**config.mk**
```make
export PLATFORM = asap7
export DESIGN_NAME = fifo_rr_arbiter_flat
export DESIGN_NICKNAME = d
export VERILOG_FILES = /design/src/rtl/fifo_rr_arbiter_if.sv /design/src/rtl/fifo_rr_arbiter.sv /design/src/flat_wrapper.sv
export SDC_FILE = /design/constraint.sdc
export NUM_CORES = 1
export LEC_CHECK = 0
export BUFFER_PORTS_ARGS = -buffer_cell BUFx2_ASAP7_75t_R
export CAP_MARGIN = 40
export CORE_MARGIN = 2
export CORE_UTILIZATION = 46
export CORNER = BC
export CTS_CLUSTER_SIZE = 14
export DETAILED_ROUTE_END_ITERATION = 10
export PLACE_DENSITY = 0.78
export SLEW_MARGIN = 20
export SYNTH_ARGS = -nofsm -noshare
export SYNTH_HDL_FRONTEND = slang
export SYNTH_SLANG_ARGS = --single-unit
```
**constraint.sdc**
```tcl
# times in ps, capacitances in fF
create_clock -name clk -period 170 [get_ports clk]
set_clock_uncertainty 5 [all_clocks]
set_input_delay 34 -clock clk [delete_from_list [all_inputs] [get_ports clk]]
set_output_delay 34 -clock clk [all_outputs]
set_load 2 [all_outputs]
```
**src/rtl/fifo_rr_arbiter_if.sv**
```systemverilog
// fifo_rr_arbiter_if: requester handshakes plus FIFO control/status bundle
interface fifo_rr_arbiter_if #(
  parameter int DATA_WIDTH = 32,
  parameter int CNT_WIDTH  = 4
);
  logic                  a_req, a_rw, a_ack, a_err;
  logic [DATA_WIDTH-1:0] a_din, a_dout;
  logic                  b_req, b_rw, b_ack, b_err;
  logic [DATA_WIDTH-1:0] b_din, b_dout;
  logic                  f_wr_en, f_rd_en, f_full, f_empty;
  logic [DATA_WIDTH-1:0] f_din, f_dout;
  logic [CNT_WIDTH-1:0]  f_data_count;
  modport master (
    output a_req, a_rw, a_din, b_req, b_rw, b_din, f_dout, f_full, f_empty, f_data_count,
    input  a_ack, a_err, a_dout, b_ack, b_err, b_dout, f_wr_en, f_rd_en, f_din
  );
  modport slave (
    input  a_req, a_rw, a_din, b_req, b_rw, b_din, f_dout, f_full, f_empty, f_data_count,
    output a_ack, a_err, a_dout, b_ack, b_err, b_dout, f_wr_en, f_rd_en, f_din
  );
endinterface

```
**src/rtl/fifo_rr_arbiter.sv**
```systemverilog
// fifo_rr_arbiter: round-robin arbiter sharing one FIFO between two op requesters
module fifo_rr_arbiter (
  input logic              clk,
  input logic              reset,
  fifo_rr_arbiter_if.slave bus
);
  typedef enum logic [1:0] {IDLE = 2'b00, ISSUE = 2'b01, RESP = 2'b10} state_t;
  state_t state;
  logic win, last, rw, a_fwd, b_fwd, pick_b, pick_rw, reject;
  logic [$bits(bus.a_dout)-1:0] a_hold, b_hold;
  logic unused_count;
  assign unused_count = ^bus.f_data_count;
  assign pick_b  = bus.b_req & (~bus.a_req | ~last);
  assign pick_rw = pick_b ? bus.b_rw : bus.a_rw;
  assign reject  = pick_rw ? bus.f_full : bus.f_empty;
  // FIFO read data lands during the ack cycle: forward it then, hold it afterwards
  assign bus.a_dout = a_fwd ? bus.f_dout : a_hold;
  assign bus.b_dout = b_fwd ? bus.f_dout : b_hold;
  always_ff @(posedge clk) begin
    if (reset) begin
      state       <= IDLE;
      win         <= 1'b0;
      last        <= 1'b1;
      rw          <= 1'b0;
      a_fwd       <= 1'b0;
      b_fwd       <= 1'b0;
      a_hold      <= '0;
      b_hold      <= '0;
      bus.a_ack   <= 1'b0;
      bus.b_ack   <= 1'b0;
      bus.a_err   <= 1'b0;
      bus.b_err   <= 1'b0;
      bus.f_wr_en <= 1'b0;
      bus.f_rd_en <= 1'b0;
      bus.f_din   <= '0;
    end else begin
      bus.a_ack   <= 1'b0;
      bus.b_ack   <= 1'b0;
      bus.a_err   <= 1'b0;
      bus.b_err   <= 1'b0;
      bus.f_wr_en <= 1'b0;
      bus.f_rd_en <= 1'b0;
      a_fwd       <= 1'b0;
      b_fwd       <= 1'b0;
      if (a_fwd) a_hold <= bus.f_dout;
      if (b_fwd) b_hold <= bus.f_dout;
      case (state)
        IDLE: if (bus.a_req | bus.b_req) begin
          win <= pick_b;
          rw  <= pick_rw;
          if (reject) begin
            state     <= RESP;
            bus.a_ack <= ~pick_b;
            bus.b_ack <= pick_b;
            bus.a_err <= ~pick_b;
            bus.b_err <= pick_b;
          end else begin
            state       <= ISSUE;
            bus.f_wr_en <= pick_rw;
            bus.f_rd_en <= ~pick_rw;
            bus.f_din   <= pick_b ? bus.b_din : bus.a_din;
          end
        end
        ISSUE: begin
          state     <= RESP;
          bus.a_ack <= ~win;
          bus.b_ack <= win;
          a_fwd     <= ~win & ~rw;
          b_fwd     <= win & ~rw;
        end
        RESP: begin
          state <= IDLE;
          last  <= win;
        end
        default: state <= IDLE;
      endcase
    end
  end
endmodule
```
**src/flat_wrapper.sv**
```systemverilog
// flat-port wrapper written by rule: the top's interface ports become plain ports
module fifo_rr_arbiter_flat 
  (clk, reset, bus_a_req, bus_a_rw, bus_a_din, bus_b_req, bus_b_rw, bus_b_din, bus_f_dout, bus_f_full, bus_f_empty, bus_f_data_count, bus_a_ack, bus_a_err, bus_a_dout, bus_b_ack, bus_b_err, bus_b_dout, bus_f_wr_en, bus_f_rd_en, bus_f_din);
  fifo_rr_arbiter_if bus_i ();
  input logic clk;
  input logic reset;
  input wire logic [$bits(bus_i.a_req)-1:0] bus_a_req;
  input wire logic [$bits(bus_i.a_rw)-1:0] bus_a_rw;
  input wire logic [$bits(bus_i.a_din)-1:0] bus_a_din;
  input wire logic [$bits(bus_i.b_req)-1:0] bus_b_req;
  input wire logic [$bits(bus_i.b_rw)-1:0] bus_b_rw;
  input wire logic [$bits(bus_i.b_din)-1:0] bus_b_din;
  input wire logic [$bits(bus_i.f_dout)-1:0] bus_f_dout;
  input wire logic [$bits(bus_i.f_full)-1:0] bus_f_full;
  input wire logic [$bits(bus_i.f_empty)-1:0] bus_f_empty;
  input wire logic [$bits(bus_i.f_data_count)-1:0] bus_f_data_count;
  output wire logic [$bits(bus_i.a_ack)-1:0] bus_a_ack;
  output wire logic [$bits(bus_i.a_err)-1:0] bus_a_err;
  output wire logic [$bits(bus_i.a_dout)-1:0] bus_a_dout;
  output wire logic [$bits(bus_i.b_ack)-1:0] bus_b_ack;
  output wire logic [$bits(bus_i.b_err)-1:0] bus_b_err;
  output wire logic [$bits(bus_i.b_dout)-1:0] bus_b_dout;
  output wire logic [$bits(bus_i.f_wr_en)-1:0] bus_f_wr_en;
  output wire logic [$bits(bus_i.f_rd_en)-1:0] bus_f_rd_en;
  output wire logic [$bits(bus_i.f_din)-1:0] bus_f_din;
  assign bus_i.a_req = bus_a_req;
  assign bus_i.a_rw = bus_a_rw;
  assign bus_i.a_din = bus_a_din;
  assign bus_i.b_req = bus_b_req;
  assign bus_i.b_rw = bus_b_rw;
  assign bus_i.b_din = bus_b_din;
  assign bus_i.f_dout = bus_f_dout;
  assign bus_i.f_full = bus_f_full;
  assign bus_i.f_empty = bus_f_empty;
  assign bus_i.f_data_count = bus_f_data_count;
  assign bus_a_ack = bus_i.a_ack;
  assign bus_a_err = bus_i.a_err;
  assign bus_a_dout = bus_i.a_dout;
  assign bus_b_ack = bus_i.b_ack;
  assign bus_b_err = bus_i.b_err;
  assign bus_b_dout = bus_i.b_dout;
  assign bus_f_wr_en = bus_i.f_wr_en;
  assign bus_f_rd_en = bus_i.f_rd_en;
  assign bus_f_din = bus_i.f_din;
  fifo_rr_arbiter u_core (.clk(clk), .reset(reset), .bus(bus_i));
endmodule
```
* After elaboration in Yosys (flattened, before gate mapping)
Index checks and enable logic that the tools add are counted.
** Operators by class
- Mux-type cells :: 14
- Bitwise logic cells :: 15
- Eq/ne operators :: 3
- Reductions and logical operators :: 6
** Operators with widths (number)
- 2-to-1 mux 32 bit :: 3
- inverter 1 bit :: 10
- 2-to-1 mux 1 bit :: 6
- 2-to-1 mux 2 bit :: 2
- case mux 1 bit (2 select lines) :: 2
- case mux 2 bit (2 select lines) :: 1
- OR reduction 2 bit :: 2
- OR reduction 4 bit :: 1
- bitwise AND 1 bit :: 3
- AND reduction 3 bit :: 1
- == test 2 x 1 -> 1 bit, second input constant :: 1
- == test 2 bit, second input constant :: 1
- zero test 2 bit :: 1
- inequality test 2 x 1 -> 1 bit, second input constant :: 1
- bitwise OR 1 bit :: 2
- AND reduction 2 bit :: 1
** Word-level totals
- Word-level logic and storage cells :: 53
- Flip-flop bits (word level) :: 109

* Logic depth before layout (Yosys ltp)
Gate-level depths: netlist of run 1.
- Depth after elaboration :: 8
- Depth in mapped cells :: 7
- Gate-level depth less buffers :: 5

* Least setup slack after synthesis of run 1
OpenSTA, ideal clock, no wires.
- Kind :: reg2reg
- Start :: register u_core.last
- End :: register, netlist name u_core.bus.f_din[22]
- Path slack :: -24.0 ps
- Data required time :: 151.8 ps
- Clock period less this slack :: 194.0 ps
- Stages on the path, launching flop included :: 7
- Path buffers :: 2
- Setup time :: 13.2 ps
- Arrival time :: 175.8 ps
- Path through :: DFFHQNx1 > OA211x2 > AO22x1 > OR3x1 > BUFx3 > BUFx4f > AOI221x1
** Between the ends
- Longest elaborated chain between the ends :: 7
- Elaborated cells on any way between the ends :: 8
- Those cells by class :: 3 x mux; 4 x bitwise; 1 x reduce/logical
** RTL lines
- start, declared :: RTL line fifo_rr_arbiter.sv:9 : logic win, last, rw, a_fwd, b_fwd, pick_b, pick_rw, reject;
- start signal, assigned :: RTL line fifo_rr_arbiter.sv:73 : last <= win;
- inverter 1 bit (*) :: RTL line fifo_rr_arbiter.sv:13 : assign pick_b = bus.b_req & (~bus.a_req | ~last);
- bitwise OR 1 bit (*) :: RTL line fifo_rr_arbiter.sv:13
- bitwise AND 1 bit (*) :: RTL line fifo_rr_arbiter.sv:13
- 2-to-1 mux 1 bit :: RTL line fifo_rr_arbiter.sv:14 : assign pick_rw = pick_b ? bus.b_rw : bus.a_rw;
- 2-to-1 mux 1 bit :: RTL line fifo_rr_arbiter.sv:15 : assign reject = pick_rw ? bus.f_full : bus.f_empty;
- inverter 1 bit (no source line)
- AND reduction 3 bit (no source line)
Mark *: on every way between the ends. The rest lies on a longest branch, timed or not.
A chain may end at the register's enable or synchronous reset.

* Final worst setup path of run 1
- Start :: register u_core.b_fwd
- End :: output port bus_b_dout[17]
** Between the ends
- Longest elaborated chain between the ends :: 1
** RTL lines
- start, declared :: RTL line fifo_rr_arbiter.sv:9
- start signal, assigned :: RTL line fifo_rr_arbiter.sv:69 : b_fwd <= win & ~rw;
- 2-to-1 mux 32 bit :: RTL line fifo_rr_arbiter.sv:18 : assign bus.b_dout = b_fwd ? bus.f_dout : b_hold;
- end, declared :: RTL line flat_wrapper.sv:22 : output wire logic [$bits(bus_i.b_dout)-1:0] bus_b_dout;
No other way between the ends.

==> results.json, run 1 <==
{
  "power_leakage_nw": 70.4,
  "fin_crit_ps": 220,
  "setup_viol": 99,
  "die_w_um": 16.7,
  "synthArstFlopShare_pct": 0,
  "die_h_um": 16.7,
  "cts_num_sinks": 109,
  "htreeDepth": 3,
  "multiInputGateArea_um2": 37.7,
  "synth_common_cells": "DFFHQNx1 (109), NAND2x1 (97), INVx1 (76)",
  "drt-total-wl_um": 1910,
  "start_util_pct": 47.3,
  "nets": 900,
  "p_total_mw": 2.24,
  "ys_ff_latch": 109,
  "syn_to_final_growth_pct": 38.7,
  "stdcell_area_um2": 102,
  "placed_area_um2": 91.6,
  "synthCells": 551,
  "grt_pass1_vias": 5374,
  "top_usage_layer": "M2",
  "synth_flop_cell": "DFFHQNx1",
  "grt.overflow.total": 0,
  "crit_type": "register to primary output",
  "gp_congestion": 0.581,
  "die_area_um2": 278,
  "regArea_um2": 31.8,
  "dpl.hpwl_um": 1440,
  "slowest_delay_ps": 44,
  "slew_headroom_pct": 66.8,
  "clk_latency_ps": 50,
  "vias_per_cell": 6.40,
  "p_sw_uw": 649,
  "cts_root_buffer": "BUFx4",
  "post-route-drc-count": 0,
  "fin_util_pct": 65.6,
  "wl_m4_um": 243,
  "cap_violations": 0,
  "portBuffers": 205,
  "io_pins": 210,
  "syn_area_um2": 73.8,
  "hold_path.class": "primary input to register",
  "row_count": 46,
  "dr_total_vias": 5692,
  "ir_drop_v": 0.00585,
  "wl_m3_um": 864,
  "drv_slew": 0,
  "yosys.area.top_type_share_pct": 43.0,
  "drt-m2-wl_um": 681,
  "final.setup.worst_slack_ps": -49.8,
  "synth_most_common_cell": "DFFHQNx1",
  "yosysWarnings": 1,
  "use_m2_pct": 15.8,
  "cts_buffers": 9,
  "max_freq_mhz": 4550,
  "swShare_pct": 29.0,
  "syn_area_per_cell_um2": 0.134,
  "synth_cell_type_count": 24,
  "end_kind": "primary output",
  "drive_gt1_share_pct": 55.3,
  "power_per_cell_area_mw_per_mm2": 21800,
  "drt.antenna.violating_nets": 0,
  "p_clk_share_pct": 26.4,
  "cpMaxStageDelayCell": "DFFHQNx1",
  "crit_fanout": 6,
  "yosysSeqAreaShare_pct": 43.0,
  "core_area_um2": 156,
  "use_m4_pct": 4.75,
  "p_comb_share_pct": 24.9,
  "clk_pin_slew_worst_paths_ps": 23,
  "grt_pass1_wl_um": 2840,
  "grt_usage_pct": 7.99,
  "drt_first_pass_iters": 4,
  "violations": "setup timing",
  "path_cells": "INVx3 > BUFx6f > BUFx12f > NAND2x1 > OAI21x1 > BUFx3",
  "grt_util_m3_pct": 15.1,
  "fillers": 714,
  "cts_buffer_depth": 2,
  "intPower_mw": 1.59,
  "rsz0062_at_grt": "yes",
  "critical_path_arrival_ps": 181,
  "seqPwrFrac_pct": 48.6,
  "fin_cells": 889,
  "cts_hold_buffers": 0,
  "synth_top_area_cell": "DFFHQNx1",
  "required_ps": 131,
  "synthTopCellsByArea": "DFFHQNx1 (43%), NAND2x1 (11%), OAI21x1 (10%)",
  "fin_crit_sh_pct": 129,
  "routedWlPerCell_um": 2.15,
  "status": "finished, violations left",
  "hold_viol": 0,
  "grt_max_degree": 61,
  "diodes": 0,
  "cts_tree": "built",
  "drtIter0Drc": 112,
  "startpoint_type": "register",
  "dp.cells": 837,
  "synth_nets": 659,
  "worst_pin_slew_ps": 106
}
[critical path: cells and delay by family (launching register included)]
| kind | cells | cell delay [ps] |
|---|---|---|
| AOI/OAI and AO/OA | 1 | 11 |
| buffers and inverters | 4 | 56 |
| DFF | 1 | 44 |
| and+or+nand+nor | 1 | 13 |
[registers in the layout, indices dropped and copies added, names as in the netlist]
register            flops
u_core.bus.a_ack        1
u_core.b_fwd            1
u_core.bus.f_wr_en      1
u_core.state            2
u_core.b_hold          32
u_core.bus.a_err        1
u_core.last             1
u_core.bus.b_err        1
u_core.bus.f_rd_en      1
u_core.rw               1
u_core.win              1
u_core.a_fwd            1
u_core.a_hold          32
u_core.bus.b_ack        1
u_core.bus.f_din       32
[per-layer routing]
layer / up-vias / part of all wire (%)
M1: 2281 / -
M2: 2919 / 36
M3: 376 / 45
M4: 112 / 13
M5: 2 / 5.9
M6: 2 / 0
M7: - / 0.21
[cell type report]
class / instances / share of cell area [%]
Clock buffer: 12 / 1.58
Tap cell: 92 / 2.62
Clock inverter: 4 / 0.313
Inverter: 77 / 3.36
Multi-Input combinational cell: 324 / 36.8
Sequential cell: 109 / 31.0
Timing Repair Buffer: 271 / 24.3
[power by group through the flow]
stage | logic, mW | clock network, mW | registers, mW
floorplan | 0.323 | 0 | 1.12
global placement | 0.489 | 0 | 1.13
detailed placement | 0.496 | 0 | 1.13
CTS | 0.535 | 0.594 | 1.09
global route | 0.583 | 0.621 | 1.09
finish | 0.558 | 0.591 | 1.09
[path summary, 6_finish.rpt]
kind                   from                   to  slack [ps]  depth (start not counted)
max            u_core.b_fwd       bus_b_dout[17]         -50                          6
min          bus_f_dout[23]    u_core.a_hold[23]           4                          4
max reg2reg     u_core.last  u_core.bus.f_din[2]         -16                          5
min reg2reg       u_core.rw         u_core.b_fwd          38                          1
[cell families (layout without fill, tap and decap cells)]
logic type / after synthesis / in the layout / share of synthesized area [%]
flops: 109 / 109 / 43.0
simple gates: 179 / 179 / 21.5
compound gates: 145 / 145 / 26.6
buf+inv: 118 / 364 / 8.90
[metrics by stage]
stage | TNS (ps) | hold WS (ps) | worst slack [ps]
after global routing | -3973 | 1.23 | -56.7
after detailed placement | -654 | 36.7 | -19.6
after CTS | -3401 | 1.62 | -47.5
after global placement | -608 | 37.3 | -18.4
after floorplan | -392 | 35.6 | -12.9
final | -3357 | 3.75 | -49.8
[timing repair]
| item | CTS | global route |
|---|---|---|
| setup endpoints to repair | 98 | 103 |
| gates resized for setup | 92 | 65 |
| setup buffers | 7 | 15 |
| cloned | 12 | 4 |
| pin swaps | 14 | 22 |
[cell usage in the layout, fill, tap and decap left out, types with 2 or more instances in the layout]
master / n
AND2x2: 69
AND3x1: 2
AND4x1: 3
AO21x1: 2
AOI221x1: 32
BUFx12: 3
BUFx12f: 10
BUFx2: 150
BUFx3: 80
BUFx4: 11
BUFx4f: 4
BUFx6f: 24
DFFHQNx1: 109
INVx1: 74
INVx3: 5
NAND2x1: 62
NAND2x2: 35
NOR2x2: 2
OA211x2: 36
OA21x2: 6
OAI21x1: 66
(Power assumes the default switching activity.)
==> run 2: changes to the inputs <==
--- a/config.mk
+++ b/config.mk
@@ -12,6 +12,7 @@
 export CORNER = BC
 export CTS_CLUSTER_SIZE = 14
 export DETAILED_ROUTE_END_ITERATION = 10
+export GPL_TIMING_DRIVEN = 0
 export PLACE_DENSITY = 0.78
 export SLEW_MARGIN = 20
 export SYNTH_ARGS = -nofsm -noshare
==> results.json, run 2 (same netlist as run 1, synthesis figures left out) <==
{
  "grt_max_degree": 18,
  "dr_total_vias": 5615,
  "hold_slack_ps": 4.12,
  "critPathTopFamily": "buffers and inverters",
  "end_kind": "primary output",
  "drt-total-wl_um": 1860,
  "io_pins": 210,
  "power_leakage_nw": 61.6,
  "drive_gt1_share_pct": 50.8,
  "die_area_um2": 278,
  "crit_start": "u_core.a_fwd",
  "routedWlPerCell_um": 2.11,
  "rsz0062_at_grt": "yes",
  "final.setup.worst_slack_ps": -46.0,
  "grt_pass1_wl_um": 2870,
  "cts_buffers": 9,
  "hp-start": "bus_f_dout[21]",
  "rr_startpoint": "u_core.last",
  "nets": 896,
  "critPathCapture": "bus_a_dout[1]",
  "ir_drop_v": 0.00625,
  "placed_area_um2": 91.5,
  "drv_slew": 0,
  "violations": "setup timing",
  "path_buf_inv": 3,
  "clk_latency_ps": 49,
  "power_per_cell_area_mw_per_mm2": 22700,
  "layout_common_cells": "BUFx2 (221), DFFHQNx1 (109), NAND2x1 (95)",
  "slew_headroom_pct": 86.7,
  "htreeDepth": 3,
  "gp_congestion": 0.578,
  "crit_fanout": 10,
  "worstRegToRegCells": 6,
  "drt-m2-wl_um": 660,
  "place_ws_ps": -35.7,
  "cpMaxStageDelayCell": "DFFHQNx1",
  "p_total_mw": 2.21,
  "max_freq_mhz": 4630,
  "hold_viol": 0,
  "vias_per_cell": 6.35,
  "critical_path_arrival_ps": 177,
  "slowest_delay_ps": 44,
  "crit_type": "register to primary output",
  "fin_crit_ps": 216,
  "dp.cells": 847,
  "status": "finished, violations left",
  "grt.overflow.total": 0,
  "post-route-drc-count": 0,
  "start_util_pct": 47.3,
  "required_ps": 131,
  "grt_pass1_vias": 5477,
  "cts_tree": "built",
  "drtIter0Drc": 73,
  "p_clk_share_pct": 26.5,
  "hold_path.class": "primary input to register",
  "worst-path-stages": 5,
  "syn_to_final_growth_pct": 31.8,
  "swShare_pct": 28.6,
  "final_common_cell": "BUFx2",
  "die_h_um": 16.7,
  "setup_viol": 102,
  "die_w_um": 16.7,
  "startpoint_type": "register",
  "clk_pin_slew_worst_paths_ps": 23,
  "grt_usage_pct": 8.05,
  "dpl.hpwl_um": 1520,
  "drt.antenna.violating_nets": 0,
  "cts_buffer_depth": 2,
  "rrSetupSlack_ps": -22,
  "path_cells": "INVx3 > BUFx6f > NAND2x1 > OAI21x1 > BUFx2",
  "stdcell_area_um2": 97.3,
  "p_sw_uw": 633,
  "reg_top3": "u_core.a_hold: 32 flops, u_core.b_hold: 32 flops, u_core.bus.f_din: 32 flops",
  "fin_crit_sh_pct": 127,
  "p_comb_share_pct": 24.4,
  "fillers": 782,
  "cts_root_buffer": "BUFx4",
  "fin_cells": 884,
  "diodes": 0,
  "wl_m4_um": 270,
  "r2r-end": "u_core.bus.f_din[7]",
  "cap_violations": 0,
  "drt_first_pass_iters": 4,
  "wl_m3_um": 803,
  "intPower_mw": 1.58,
  "portBuffers": 204,
  "seqPwrFrac_pct": 49.1,
  "row_count": 46,
  "core_area_um2": 156,
  "cts_num_sinks": 109,
  "worst_pin_slew_ps": 42.7
}
[run 2: cell types whose count changed in the layout (fill, tap and decap cells not counted), sizes merged]
cell     delta
BUF         -4
CKINVDC     +1
INV         -2
[run 2: power by group through the flow]
stage	clock network, mW	logic (mW)	registers, mW
after floorplan	0	0.323	1.12
after global placement	0	0.486	1.13
after detailed placement	0	0.491	1.13
after CTS	0.593	0.542	1.09
after global routing	0.621	0.566	1.09
final	0.586	0.541	1.09
[run 2: how the worst min path moves through the flow]
stage,to,slack (ps),cells past startpoint
5_1_grt,u_core.b_hold[24],0.9,4
4_1_cts,u_core.b_hold[25],2,4
3_3_place_gp,u_core.bus.f_din[17],37,1
3_5_place_dp,u_core.bus.f_din[14],37,1
6_report,u_core.a_hold[21],4,4
2_1_floorplan,u_core.bus.f_din[0],36,1
[run 2: layout make-up]
| cell class | instances | area [um2] | area share [%] |
|---|---|---|---|
| Clock inverter | 3 | 0.496 | 0.509 |
| Multi-Input combinational cell | 324 | 35.7 | 36.7 |
| Timing Repair Buffer | 226 | 17.3 | 17.8 |
| Clock buffer | 12 | 1.62 | 1.66 |
| Buffer | 41 | 4.33 | 4.45 |
| Tap cell | 92 | 2.68 | 2.76 |
| Inverter | 77 | 3.44 | 3.54 |
| Sequential cell | 109 | 31.8 | 32.7 |
[run 2: per-stage QoR]
stage	util, %	setup TNS (ps)
5_1_grt	62.3	-4033
2_1_floorplan	-	-392
6_report	62.3	-3363
3_5_place_dp	58.6	-2145
4_1_cts	61.9	-3499
3_3_place_gp	58.6	-2025
[run 2: worst reg2reg max path, stage by stage (launching register included)]
cell	delay, ps
DFFHQNx1	48
OA211x2	29
AO22x2	23
OR3x1	25
BUFx6f	19
BUFx12f	17
AOI221x1	13
[run 2: layer usage]
| metal | part of all wire (%) | GRT usage, % | vias to the layer above |
|---|---|---|---|
| M3 | 43 | 14.6 | 376 |
| M7 | 0.54 | 0.388 | - |
| M2 | 35 | 15.6 | 2836 |
| M4 | 14 | 5.59 | 123 |
| M6 | 0 | 0 | 4 |
| M1 | - | - | 2272 |
| M5 | 6.4 | 3.68 | 4 |
[run 2: repair_timing]
action                                 CTS  global route
endpoints found under the hold margin    5             0
resized for setup                       53             3
cloned                                   4             1
pin swaps                               10             3
setup endpoints to repair               99           104
hold buffers                             1             0
setup buffers                           11             5
==> run 3: changes to the inputs <==
--- a/config.mk
+++ b/config.mk
@@ -5,13 +5,13 @@
 export SDC_FILE = /design/constraint.sdc
 export NUM_CORES = 1
 export LEC_CHECK = 0
-export BUFFER_PORTS_ARGS = -buffer_cell BUFx2_ASAP7_75t_R
 export CAP_MARGIN = 40
 export CORE_MARGIN = 2
-export CORE_UTILIZATION = 46
+export CORE_UTILIZATION = 57
 export CORNER = BC
 export CTS_CLUSTER_SIZE = 14
 export DETAILED_ROUTE_END_ITERATION = 10
+export DONT_BUFFER_PORTS = 1
 export GPL_TIMING_DRIVEN = 0
 export PLACE_DENSITY = 0.78
 export SLEW_MARGIN = 20
==> results.json, run 3 (same netlist as run 1, synthesis figures left out) <==
{
  "drt.antenna.violating_nets": 0,
  "routedWlPerCell_um": 2.47,
  "use_m4_pct": 6.67,
  "io_pins": 210,
  "portBuffers": 0,
  "setup_viol": 98,
  "wl_m3_um": 819,
  "rsz0062_at_grt": "yes",
  "fillers": 547,
  "slew_headroom_pct": 86.3,
  "dpl.hpwl_um": 1390,
  "reg_top3": "u_core.a_hold: 32 flops, u_core.b_hold: 32 flops, u_core.bus.f_din: 32 flops",
  "critical_path_arrival_ps": 162,
  "vias_per_cell": 7.14,
  "die_area_um2": 237,
  "power_per_cell_area_mw_per_mm2": 23800,
  "rr_startpoint": "u_core.last",
  "row_count": 41,
  "grt_pass1_vias": 5314,
  "use_m2_pct": 17.1,
  "cap_violations": 0,
  "crit_fanout": 10,
  "startpoint_type": "register",
  "cts_tree": "built",
  "crit_type": "register to primary output",
  "nets": 785,
  "clk_pin_slew_worst_paths_ps": 22,
  "worstRegToRegCells": 6,
  "grt.overflow.total": 0,
  "htreeDepth": 3,
  "r2r-end": "u_core.bus.f_din[3]",
  "fin_crit_ps": 201,
  "rrSetupSlack_ps": -17,
  "start_util_pct": 59.1,
  "die_w_um": 15.4,
  "layout_common_cells": "BUFx2 (122), DFFHQNx1 (109), NAND2x1 (94)",
  "grt_usage_pct": 9.47,
  "max_freq_mhz": 4970,
  "hold_depth": 3,
  "end_kind": "primary output",
  "clk_latency_ps": 49,
  "cts_buffers": 9,
  "violations": "setup timing",
  "gp_congestion": 0.589,
  "fin_util_pct": 71.0,
  "required_ps": 131,
  "drt-m2-wl_um": 582,
  "power_leakage_nw": 54.6,
  "p_total_mw": 2.11,
  "syn_to_final_growth_pct": 20.1,
  "dr_total_vias": 5457,
  "ir_drop_v": 0.0150,
  "wl_m4_um": 316,
  "drt-total-wl_um": 1890,
  "final_common_cell": "BUFx2",
  "final.setup.worst_slack_ps": -31.4,
  "grt_max_degree": 17,
  "fin_crit_sh_pct": 118,
  "worst_pin_slew_ps": 43.7,
  "hold_slack_ps": 6.60,
  "core_area_um2": 125,
  "grt_util_m3_pct": 18.1,
  "die_h_um": 15.4,
  "hold_path.class": "primary input to register",
  "drive_gt1_share_pct": 43.1,
  "stdcell_area_um2": 88.7,
  "drtIter0Drc": 86,
  "drt_first_pass_iters": 4,
  "drv_slew": 0,
  "diodes": 0,
  "cts_num_sinks": 109,
  "hp-start": "bus_a_rw",
  "post-route-drc-count": 0,
  "placed_area_um2": 76.4,
  "cts_root_buffer": "BUFx4",
  "grt_pass1_wl_um": 2810,
  "status": "finished, violations left",
  "cts_buffer_depth": 2,
  "top_usage_layer": "M3",
  "holdPathEnd": "u_core.bus.f_rd_en",
  "hold_viol": 0
}
==> run 3: cell type report <==
type	count	area, um2	share of cell area, %
multi-input cells	324	35.8	40.4
flip-flops and latches	109	31.8	35.8
repair buffers	115	9.11	10.3
plain buffers	41	4.37	4.93
inverters	77	3.44	3.88
well taps	82	2.39	2.70
clock buffers	14	1.60	1.81
clock inverters	2	0.175	0.197
==> run 3: worst max path at each step <==
stage | startpoint | endpoint | slack (ps) | cells after the start
2_1_floorplan | u_core.last | u_core.bus.f_din[22] | -13 | 6
3_3_place_gp | u_core.last | u_core.bus.f_din[26] | -28 | 5
3_5_place_dp | u_core.last | u_core.bus.f_din[10] | -30 | 5
4_1_cts | u_core.b_fwd | bus_b_dout[27] | -30 | 4
5_1_grt | u_core.b_fwd | bus_b_dout[4] | -37 | 4
6_report | u_core.a_fwd | bus_a_dout[20] | -31 | 4
==> run 3: worst max-delay path: stages (launching register included) <==
cell and delay [ps]:
DFFHQNx1 44, INVx3 15, BUFx6f 21, NAND2x1 14
OAI21x1 14
==> run 3: routing by layer <==
metal | part of all wire (%) | up-vias
M7 | 0.37 | -
M6 | 0.11 | 4
M5 | 8.5 | 4
M4 | 17 | 142
M3 | 43 | 436
M2 | 31 | 2820
M1 | - | 2051
==> run 3: through the flow <==
step | instances | setup slack (ps) | setup TNS, ps
after floorplan | 551 | -12.9 | -392
final | 764 | -31.4 | -2238
after detailed placement | 633 | -30.3 | -1153
after CTS | 764 | -30.3 | -2373
after global routing | 764 | -36.5 | -2760
after global placement | 633 | -27.8 | -1052
==> run 3: timing repair <==
item,CTS,global route
setup buffers,12,0
gates resized for setup,53,6
gates cloned,4,0
hold buffers,99,0
pin swaps,7,6
setup endpoints to repair,99,102
endpoints found under the hold margin,99,0
==> run 3: report_power, final <==
| part | internal, mW | switching, mW |
|---|---|---|
| combinational | 0.221 | 0.258 |
| sequential | 1.05 | 0.0390 |
| clock | 0.237 | 0.310 |
| total | 1.51 | 0.608 |
